## src/rtl/pipe_rr_arbiter.sv

```systemverilog
// Round-robin arbiter that serializes N single-entry requester slots into one pipe sink.
// Each beat is tagged with its source index. Fixed-priority mode can be selected per cycle.
module pipe_rr_arbiter #(
  parameter int N     = 4,
  parameter int WIDTH = 144,
  parameter int IDXW  = 2
) (
  input  logic                 CLK,
  input  logic                 RST,
  input  logic [N-1:0]         in_enq__ENA,
  input  logic [N*WIDTH-1:0]   in_enq_v,
  output logic [N-1:0]         in_enq__RDY,
  input  logic                 prio_fixed,
  output logic                 out_enq__ENA,
  output logic [WIDTH-1:0]     out_enq_v,
  output logic [IDXW-1:0]      out_src,
  input  logic                 out_enq__RDY
);

  logic [N-1:0]     full_q, full_d;
  logic [WIDTH-1:0] data_q [N];
  logic [WIDTH-1:0] data_d [N];
  logic [IDXW-1:0]  last_q, last_d;

  logic             any_full;
  logic [IDXW-1:0]  winner;
  logic [WIDTH-1:0] winner_data;
  logic             drain;

  assign in_enq__RDY = ~full_q & {N{~RST}};

  // Rank candidates by distance past the last winner (round-robin) or by raw index (fixed).
  always_comb begin
    int best_key;
    int key;
    any_full    = 1'b0;
    winner      = '0;
    winner_data = '0;
    best_key    = N;
    key         = 0;
    for (int i = 0; i < N; i++) begin
      key = i - int'(last_q) - 1;
      if (key < 0) key = key + N;
      if (prio_fixed) key = i;
      if (full_q[i] && (key < best_key)) begin
        best_key    = key;
        any_full    = 1'b1;
        winner      = IDXW'(i);
        winner_data = data_q[i];
      end
    end
  end

  assign drain        = any_full && out_enq__RDY && !RST;
  assign out_enq__ENA = drain;
  assign out_enq_v    = drain ? winner_data : '0;
  assign out_src      = drain ? winner : '0;

  // A slot can never capture and drain on the same edge: RDY is low whenever it is full.
  always_comb begin
    full_d = full_q;
    last_d = last_q;
    data_d = data_q;
    for (int i = 0; i < N; i++) begin
      if (in_enq__ENA[i] && in_enq__RDY[i]) begin
        full_d[i] = 1'b1;
        data_d[i] = in_enq_v[i*WIDTH +: WIDTH];
      end
      if (drain && (winner == IDXW'(i))) begin
        full_d[i] = 1'b0;
      end
    end
    if (drain) last_d = winner;
  end

  always_ff @(posedge CLK) begin
    if (RST) begin
      full_q <= '0;
      last_q <= IDXW'(N - 1);
    end else begin
      full_q <= full_d;
      last_q <= last_d;
    end
  end

  always_ff @(posedge CLK) begin
    data_q <= data_d;
  end

endmodule

```

## config.mk

```make
export PLATFORM = ihp-sg13g2
export DESIGN_NAME = pipe_rr_arbiter
export DESIGN_NICKNAME = d
export VERILOG_FILES = /design/src/rtl/pipe_rr_arbiter.sv
export SDC_FILE = /design/constraint.sdc
export NUM_CORES = 1
export LEC_CHECK = 0
export ABC_CLOCK_PERIOD_IN_PS = 2400
export BUFFER_PORTS_ARGS = -buffer_cell sg13g2_buf_2
export CORE_MARGIN = 20
export CORE_UTILIZATION = 31
export DETAILED_ROUTE_END_ITERATION = 8
export SLEW_MARGIN = 20
export SYNTH_ARGS = -nofsm -noshare
export SYNTH_HDL_FRONTEND = slang
export SYNTH_SLANG_ARGS = --single-unit
export TNS_END_PERCENT = 20
```

## constraint.sdc

```tcl
create_clock -name CLK -period 2.4 [get_ports CLK]
set_input_delay 0.24 -clock CLK [delete_from_list [all_inputs] [get_ports CLK]]
set_output_delay 0.24 -clock CLK [all_outputs]
set_load 0.03 [all_outputs]
```

## ihp-sg13g2_excerpts/config.mk

```make
# Some lines of ihp-sg13g2/config.mk
# A value set with ?= is a default, which the design's own settings replace.
export DONT_USE_CELLS += \
sg13g2_lgcp_1 \
sg13g2_sighold \
sg13g2_slgcp_1 \
sg13g2_dfrbp_2
export MIN_ROUTING_LAYER    ?= Metal2
export MAX_ROUTING_LAYER    ?= Metal5
```

## ihp-sg13g2_excerpts/tech.lef

```lef
# Some lines of ihp-sg13g2/lef/sg13g2_tech.lef
LAYER Metal2
  TYPE ROUTING ;
  DIRECTION VERTICAL ;
  PITCH 0.48 ;
  WIDTH 0.20 ;
END Metal2
LAYER Metal3
  TYPE ROUTING ;
  DIRECTION HORIZONTAL ;
  PITCH 0.42 ;
  WIDTH 0.20 ;
END Metal3
LAYER Metal4
  TYPE ROUTING ;
  DIRECTION VERTICAL ;
  PITCH 0.48 ;
  WIDTH 0.20 ;
END Metal4
LAYER Metal5
  TYPE ROUTING ;
  DIRECTION HORIZONTAL ;
  PITCH 0.42 ;
  WIDTH 0.20 ;
END Metal5
# Some lines of ihp-sg13g2/lef/sg13g2_stdcell.lef
SITE CoreSite
  CLASS CORE ;
  SIZE 0.48 BY 3.78 ;
END CoreSite
```

## ihp-sg13g2_excerpts/setRC.tcl

```tcl
# Some lines of ihp-sg13g2/setRC.tcl
# Resistance in kohm and capacitance in pF, per um of wire. Final timing uses extracted values instead.
set_layer_rc -layer Metal2 -resistance 2.53519E-03 -capacitance 1.69121E-04
set_layer_rc -layer Metal3 -resistance 1.54329E-03 -capacitance 1.82832E-04
set_layer_rc -layer Metal4 -resistance 6.31424E-04 -capacitance 1.66454E-04
set_layer_rc -layer Metal5 -resistance 6.84051E-04 -capacitance 8.57431E-05
set_wire_rc -signal -resistance 2.07259E-03 -capacitance 1.73072E-04
set_wire_rc -clock -resistance 2.48603E-03 -capacitance 1.44812E-04
```

## ihp-sg13g2_excerpts/cells.lib

```liberty
/* An excerpt, not the whole library; the values are those that the flow read. It holds, for a
   selection of cell families, the type with the most total area after synthesis. It also covers
   part of the worst setup path after synthesis. Delay tables are given for some arcs of that path,
   cut to the rows and columns near its slews and loads. Of an arc's conditions, only those that set
   its delay on the path are kept. Other cells, attributes and tables are omitted. */
/* ihp-sg13g2/lib/sg13g2_stdcell_typ_1p20V_25C.lib */
library (sg13g2_stdcell_typ_1p20V_25C) {
  delay_model : table_lookup;
  capacitive_load_unit (1,pf);
  leakage_power_unit : "1pW";
  time_unit : "1ns";
  voltage_unit : "1V";
  input_threshold_pct_fall : 50;
  input_threshold_pct_rise : 50;
  nom_temperature : 25;
  nom_voltage : 1.2;
  output_threshold_pct_fall : 50;
  output_threshold_pct_rise : 50;
  slew_lower_threshold_pct_fall : 20;
  slew_lower_threshold_pct_rise : 20;
  slew_upper_threshold_pct_fall : 80;
  slew_upper_threshold_pct_rise : 80;
  operating_conditions (sg13g2_stdcell_typ_1p20V_25C) {
    process : 1;
    temperature : 25;
    voltage : 1.2;
  }
  lu_table_template (TIMING_DELAY_7x7ds1) {
    variable_1 : input_net_transition;
    variable_2 : total_output_net_capacitance;
  }
  cell (sg13g2_a22oi_1) {
    area : 10.8486;
    cell_leakage_power : 138.865;
    pin (Y) {
      direction : "output";
      function : "!((A1*A2)+(B1*B2))";
      max_capacitance : 0.3;
    }
    pin (A1) {
      direction : "input";
      capacitance : 0.00310361;
    }
    pin (A2) {
      direction : "input";
      capacitance : 0.00309569;
    }
    pin (B1) {
      direction : "input";
      capacitance : 0.00303787;
    }
    pin (B2) {
      direction : "input";
      capacitance : 0.00301539;
    }
  }
  cell (sg13g2_and4_1) {
    area : 14.5152;
    cell_leakage_power : 151.909;
    pin (X) {
      direction : "output";
      function : "(A*B*C*D)";
      max_capacitance : 0.3;
    }
    pin (A) {
      direction : "input";
      capacitance : 0.00236977;
    }
    pin (B) {
      direction : "input";
      capacitance : 0.00249579;
    }
    pin (C) {
      direction : "input";
      capacitance : 0.00249119;
    }
    pin (D) {
      direction : "input";
      capacitance : 0.00249915;
    }
  }
  cell (sg13g2_buf_8) {
    area : 23.5872;
    pin (X) {
      direction : "output";
      function : "A";
      max_capacitance : 2.4;
      timing () {
        related_pin : "A";
        timing_sense : positive_unate;
        timing_type : combinational;
        cell_rise (TIMING_DELAY_7x7ds1) {
          index_1 ("0.0186, 0.0966");
          index_2 ("0.001, 0.1872, 0.312");
          values ( \
            "0.0558704, 0.128711, 0.172578", \
            "0.0936785, 0.167695, 0.211413" \
          );
        }
      }
    }
    pin (A) {
      direction : "input";
      capacitance : 0.00856578;
    }
  }
  cell (sg13g2_dfrbpq_1) {
    area : 48.9888;
    cell_leakage_power : 510.516;
    pin (Q) {
      direction : "output";
      function : "IQ";
      max_capacitance : 0.3;
      timing () {
        related_pin : "CLK";
        timing_sense : non_unate;
        timing_type : rising_edge;
        cell_rise (TIMING_DELAY_7x7ds1) {
          index_1 ("0.0186, 0.0966");
          index_2 ("0.001, 0.0234");
          values ( \
            "0.156312, 0.221556", \
            "0.193883, 0.259702" \
          );
        }
      }
    }
    pin (CLK) {
      direction : "input";
      capacitance : 0.00276968;
    }
    pin (D) {
      direction : "input";
      capacitance : 0.00141962;
    }
    pin (RESET_B) {
      direction : "input";
      capacitance : 0.00508666;
    }
    ff (IQ,IQN) {
      clear : "RESET_B'";
      clocked_on : "CLK";
      next_state : "D";
    }
  }
  cell (sg13g2_mux2_1) {
    area : 18.144;
    cell_leakage_power : 246.339;
    pin (X) {
      direction : "output";
      function : "(!S*A0)+(S*A1)";
      max_capacitance : 0.3;
      timing () {
        related_pin : "S";
        timing_sense : negative_unate;
        timing_type : combinational;
        when : "(A0 * !A1)";
        cell_fall (TIMING_DELAY_7x7ds1) {
          index_1 ("0.0186, 0.0966");
          index_2 ("0.001, 0.0234, 0.039");
          values ( \
            "0.138607, 0.204684, 0.240811", \
            "0.171992, 0.237997, 0.274246" \
          );
        }
      }
    }
    pin (A0) {
      direction : "input";
      capacitance : 0.00278055;
    }
    pin (A1) {
      direction : "input";
      capacitance : 0.00288461;
    }
    pin (S) {
      direction : "input";
      capacitance : 0.00505031;
    }
  }
  cell (sg13g2_nand2_1) {
    area : 7.2576;
    pin (Y) {
      direction : "output";
      function : "!(A*B)";
      max_capacitance : 0.3;
      timing () {
        related_pin : "B";
        timing_sense : negative_unate;
        timing_type : combinational;
        cell_rise (TIMING_DELAY_7x7ds1) {
          index_1 ("0.0186, 0.0966");
          index_2 ("0.001, 0.0234");
          values ( \
            "0.0264791, 0.090237", \
            "0.0522366, 0.133473" \
          );
        }
      }
    }
    pin (A) {
      direction : "input";
      capacitance : 0.00288593;
    }
    pin (B) {
      direction : "input";
      capacitance : 0.00297812;
    }
  }
  cell (sg13g2_nor2b_1) {
    area : 9.072;
    pin (Y) {
      direction : "output";
      function : "!(A+!B_N)";
      max_capacitance : 0.3;
      timing () {
        related_pin : "B_N";
        timing_sense : positive_unate;
        timing_type : combinational;
        cell_rise (TIMING_DELAY_7x7ds1) {
          index_1 ("0.0186, 0.0966");
          index_2 ("0.001, 0.0234, 0.039");
          values ( \
            "0.0718906, 0.203199, 0.292994", \
            "0.105429, 0.236985, 0.327056" \
          );
        }
      }
    }
    pin (A) {
      direction : "input";
      capacitance : 0.00292348;
    }
    pin (B_N) {
      direction : "input";
      capacitance : 0.00226593;
    }
  }
  cell (sg13g2_o21ai_1) {
    area : 9.072;
    cell_leakage_power : 126.64;
    pin (Y) {
      direction : "output";
      function : "!((A1+A2)*B1)";
      max_capacitance : 0.3;
    }
    pin (A1) {
      direction : "input";
      capacitance : 0.00337155;
    }
    pin (A2) {
      direction : "input";
      capacitance : 0.0033406;
    }
    pin (B1) {
      direction : "input";
      capacitance : 0.00320963;
    }
  }
}
```

* Word level (Yosys, flattened, before mapping) *
Cells that the tools add are included.

storage, ports and cells
  flip-flop bits (word level) = 582
  input port bits = 584
  output and inout bits = 151
  logic and storage cells = 79

cells by class
  add/sub/neg operators = 12
  $lt $le $gt $ge = 8
  eq/ne operators = 3
  muxes and demuxes = 24
  bitwise logic cells = 3
  reductions and logical operators = 20

operators with widths
  cell                                                  number
  2-to-1 mux 144 bit                                    5
  2-to-1 mux 32 bit                                     11
  < comparator 32 bit                                   3
  < comparator 32 x 4 -> 1 bit (second input constant)  1
  adder 4 x 4 -> 5 bit (second input constant)          4
  < comparator 4 x 1 -> 1 bit (second input constant)   4
  subtractor 3 x 2 -> 4 bit (second input constant)     4
  logical AND 1 bit                                     14
  OR reduction 2 bit                                    4
  2-to-1 mux 2 bit                                      3
  subtractor 1 x 2 -> 3 bit (first input constant)      2
  subtractor 2 x 2 -> 3 bit (first input constant)      2
  2-to-1 mux 1 bit                                      5
  bitwise AND 4 bit                                     1
  == test 2 bit (second input constant)                 2
  inverter 4 bit                                        1
  == test 2 x 1 -> 1 bit (second input constant)        1
  zero test 2 bit                                       1
  zero test 1 bit                                       1
  inverter 1 bit                                        1

* Logic depth before layout (Yosys ltp) *
  word-level depth = 21
  mapped depth = 11
  depth with buffers taken out = 6

* Worst setup path before layout *
Ideal clock, no wire load.

  path type = reg-to-output
  from = register full_q[3]
  to = output port out_enq_v[134]
  arrival time = 1.262 ns
  slack = 0.898 ns
  stages on the path, launching flop included = 11
  buffers on the path = 5
  path through = dfrbpq_1 buf_8 nor2b_1 nand3_1 buf_4 nand2_1 buf_8 buf_8 buf_8 mux2_1 o21ai_1

between the ends
  longest elaborated chain between the ends = 5

ends and longest elaborated chain
  what                            line  text
  start, declared                 20    logic [N-1:0] full_q, full_d;
  start signal, assigned          81    full_q <= full_d;
  logical AND 1 bit *             45    if (full_q[i] && (key < best_key)) begin
  2-to-1 mux 1 bit                45
  logical AND 1 bit (2 in a row)  54    assign drain = any_full && out_enq__RDY && !RST;
  2-to-1 mux 144 bit *            56    assign out_enq_v = drain ? winner_data : '0;
  end, declared                   15    output logic [WIDTH-1:0] out_enq_v,

Mark *: on every way between the ends. The rest lies on a longest branch, timed or not.

* Worst setup path in the final report *
  from = register full_q[3]
  to = output port out_enq_v[80]

The elaborated chain is that of the path after synthesis.

* Cells and area after synthesis, for the excerpt's cell types *
instances and area
  cell type                      number  total area (um2)
  dfrbpq_1                       582     28,511.5
  mux2_1                         720     13,063.7
  and4_1                         144     2,090.2
  a22oi_1                        146     1,583.9
  o21ai_1                        151     1,369.9
  buf_8                          29      684.0
  nand2_1                        5       36.3
  nor2b_1                        4       36.3
  types not in the excerpt (21)  522     4,655.8
  all cells                      2,303   52,031.5

* Slew, load and delay along the worst setup path after synthesis *
Ideal clock, no wire load.

launch
  path type = reg-to-output
  clock arrival at the launching flip-flop = 0.0000 ns

arcs
  cell type  pins    transitions  input slew (ns)  fanout  output load (pF)  arc delay (ns)  output arrival (ns)
  dfrbpq_1   CLK->Q  rise->rise   0.0000           1       0.0087            0.1698          0.1698
  buf_8      A->X    rise->rise   0.0467           6       0.0200            0.0770          0.2468
  nor2b_1    B_N->Y  rise->rise   0.0248           2       0.0061            0.1042          0.3510
  nand3_1    A->Y    rise->fall   0.0695           1       0.0036            0.0769          0.4279
  buf_4      A->X    fall->fall   0.0626           2       0.0196            0.0966          0.5245
  nand2_1    B->Y    fall->rise   0.0313           1       0.0087            0.0536          0.5781
  buf_8      A->X    rise->rise   0.0506           8       0.0286            0.0822          0.6603
  buf_8      A->X    rise->rise   0.0291           8       0.0697            0.0879          0.7482
  buf_8      A->X    rise->rise   0.0479           10      0.0510            0.0898          0.8379
  mux2_1     S->X    rise->fall   0.0397           1       0.0032            0.1540          0.9919
  o21ai_1    A2->Y   fall->rise   0.0366           1       0.0300            0.2700          1.2619

end of the path
  arrival time = 1.2619 ns
  required time = 2.1600 ns
  slack = 0.8981 ns

==> reports/qor.csv <==
stage;metric;value;unit
run_status;outcome;complete, but fails checks;
run_status;failing checks;fanout limit;
floorplanning;# IOs;735;
floorplanning;Tap Count;0;
setup_path;CP cell instances;nor2b_1 -> a22oi_1 -> buf_8 -> buf_1 -> buf_2 -> buf_1 -> and4_1 -> a22oi_1 -> o21ai_1 -> buf_2;
sta;Slew headroom;81.68;%
synthesis;Syn Inst Count;2303;
sta;clk_skew;0.01095;ns
power_and_ir_drop;PwrDens;414.4;nW/um^2
setup_path;critical setup path kind;reg -> out;
setup_path;worst setup path start;full_q[3];
routing;DRC;0;
power_and_ir_drop;Clock Power Share;30.9;%
clocking;CTS H-tree lvls;4;
grt;initial antenna violation count;2;
grt;vias in the first global route;24400;
sta;Max Clk Rate;0.4440;GHz
min_path;min-delay src;in_enq_v[495];
grt;largest net degree at the start of global routing;17;
cells_and_area;Antenna Cells;0;
sta;Worst Hold Slack;0.09005;ns
grt;first-pass GRT wire length;210.5;mm
setup_path;Slowest cell on crit path;dfrbpq_1;
floorplanning;floorplan row count;107;
synthesis;post-synthesis area per instance;22.60;um^2
job;max-cap viol count;0;
setup_path;Worst setup EP type;primary output;
clocking;Worst-Skew Late Latency;0.34;ns
cells_and_area;Final nets;4579;
routing;drt pass-1 iters;5;
synthesis;sequential share of the synthesized area;54.80;%
grt;Total GRT Usage;9.509;%
power_and_ir_drop;sequential share of power;55.6;%
synthesis;Synthesis Warnings;1;
setup_path;RR Startpoint;full_q[2];
power_and_ir_drop;switching power;0.005594;W
min_path;Worst Hold Class;in -> reg;
power_and_ir_drop;Power, Total;0.02902;W
sta;post-route minimum period;2.252;ns
sta;final-report hold violation count;0;
clocking;clock-pin slew on the worst setup and hold paths;0.03;ns
power_and_ir_drop;Sw Ratio;19.28;%
floorplanning;die width;449.7;um
synthesis;FF+latch count, synth;582;
clocking;clk root buf;buf_16;
routing;remaining antenna violation count;0;
place;# port buffers;734;
setup_path;crit path DAT;2.01;ns
place;Final HPWL DP;126.0;mm
routing;Avg WL per Cell;38.37;um
floorplanning;core box area;165600;um^2
cells_and_area;final core occ;42.28;%
cells_and_area;Fillers;9703;
setup_path;WP data required;2.16;ns
floorplanning;Initial Util;31.42;%
power_and_ir_drop;Max IR drop VDD;7399;uV
cells_and_area;layout cell share with drive strength beyond 1;23.39;%
synthesis;synth unique cells;29;
sta;final setup fails;0;
clocking;clock tree sinks;582;
setup_path;slowest cell delay on critical path;0.22;ns
sta;fin. max-slew vios;0;
clocking;Max Root-Sink Buffers;3;
routing;via count;22400;
grt;global route overflow;0;
synthesis;Synth Flop Type;dfrbpq_1;
power_and_ir_drop;Int Power;0.02342;W
floorplanning;Die ar.;202200;um^2
clocking;CTS tree;built;
cells_and_area;area delta synth->final;34.56;%
sta;Worst-Margin Slew;0.4593;ns
routing;drt total wl;153.5;mm
routing;drt initial violations;1142;
power_and_ir_drop;combinational power share;13.4;%
floorplanning;Die Y;449.7;um
sta;period utilization;93.83;%
setup_path;Worst setup SP type;flip-flop;
setup_path;Max FO, Critical Path;7;
power_and_ir_drop;Lkg Pwr;6513;nW
cells_and_area;multi-input logic area;19840;um^2
cells_and_area;register area;28520;um^2
sta;pins over their fanout limit;1;
clocking;Num CTS Buffers;90;
synthesis;Mapped Area;52040;um^2
place;GP Congestion;0.6358;
routing;post-DR vias/cell;5.598;
[synth_stat cells (2+ instances only)]
cell,n,area share [%]
and2_1,2,0.035
nand3_1,145,2.5
nor2b_1,4,0.070
o21ai_1,151,2.6
dfrbpq_1,582,55
a21oi_1,4,0.070
buf_2,109,1.9
buf_1,44,0.61
buf_16,10,0.87
nand2_1,5,0.070
and4_1,144,4.0
nand2b_1,4,0.070
buf_4,29,0.81
a21o_1,2,0.049
mux2_1,720,25
nor2_1,15,0.21
a22oi_1,146,3.0
inv_1,148,1.5
buf_8,29,1.3
[state kept, by name (all words and copies together), names as in the netlist]
register / count
data_q: 576
full_q: 4
last_q: 2
[area by class of cell]
cell class              count  share of cell area, %
flip-flops and latches    582                  40.72
multi-input cells        1350                  28.33
repair buffers           1240                  17.45
clock buffers              97                  6.284
tie cells                 582                  6.032
inverters                 149                  1.166
clock inverters             2                0.01555
[worst max-delay path, delay by kind of cell, from the launching register on]
family | cells | cell delay (ns)
buf+inv | 5 | 0.79
compound gates | 3 | 0.39
flops | 1 | 0.22
simple gates | 2 | 0.29
[layout by cell type (no fill, tap or decap)]
cell	instances
buf_4	13
dfrbpq_1	580
nor3_1	1
a21oi_1	4
buf_1	254
inv_1	150
o21ai_1	151
a21o_1	2
a21oi_2	1
nor2_1	15
a22oi_1	146
mux2_1	720
or2_2	1
buf_2	801
and4_1	144
tiehi	582
nor3_2	1
and2_1	2
nor4_1	1
inv_4	1
buf_16	97
nand3_1	145
nand2b_1	4
dfrbpq_2	2
nand2_2	1
nor4_2	1
nor2b_1	4
buf_8	15
nand2_1	4
dlygate4sd3_1	157
and4_2	1
nor2_2	1
[final timing paths]
path	end	slack, ns	depth (start not counted)
max	out_enq_v[80]	0.15	10
min	data_q[63]	0.09	2
max reg2reg	data_q[207]	0.81	7
min reg2reg	data_q[427]	0.31	1
[routing by layer]
layer / track usage (%) / vias up / wire, um
Metal3: 17.84 / 431 / 79570
Metal1: - / 11640 / -
Metal2: 20.24 / 10320 / 71270
Metal4: 0.09864 / 12 / 2630
Metal5: 0 / - / 73
[what timing repair did]
item / CTS / global route
pin swaps: 0 / 2
hold buffers: 157 / 0
resized for setup: 14 / 23
gates cloned: 0 / 0
endpoints found under the setup margin: 62 / 103
setup buffers: 0 / 2
hold endpoints to repair: 157 / 0
[per-stage QoR]
step / setup TNS, ns / cells / area (um^2) / worst slack (ns)
4_1_cts: -0.1619 / 4000 / 69940 / -0.04280
2_1_floorplan: 0 / 2884 / 56250 / 0.8981
3_3_place_gp: 0 / 3744 / 62940 / 0.2582
5_1_grt: -0.003904 / 4002 / 70020 / -0.003904
3_5_place_dp: 0 / 3744 / 62940 / 0.2872
6_report: 0 / 4002 / 70020 / 0.1480
[cell families after synthesis]
| kind of cell | count (synthesis) | share of synthesized area (%) |
|---|---|---|
| flip-flops | 582 | 54.80 |
| buffers and inverters | 370 | 7.079 |
| AO/OA/AOI/OAI | 304 | 5.823 |
| other | 1 | 0.01395 |
| multiplexers | 720 | 25.11 |
| AND/OR/NAND/NOR | 326 | 7.180 |
[power groups by stage]
stage / Combinational (W) / Clock, W / Sequential [W]
floorplan: 0.00260 / 0 / 0.0159
global placement: 0.00363 / 0 / 0.0162
detailed placement: 0.00366 / 0 / 0.0162
CTS: 0.00386 / 0.00905 / 0.0162
global route: 0.00422 / 0.00942 / 0.0163
finish: 0.00390 / 0.00898 / 0.0161
Note: power is estimated with default switching activity, not from simulation.
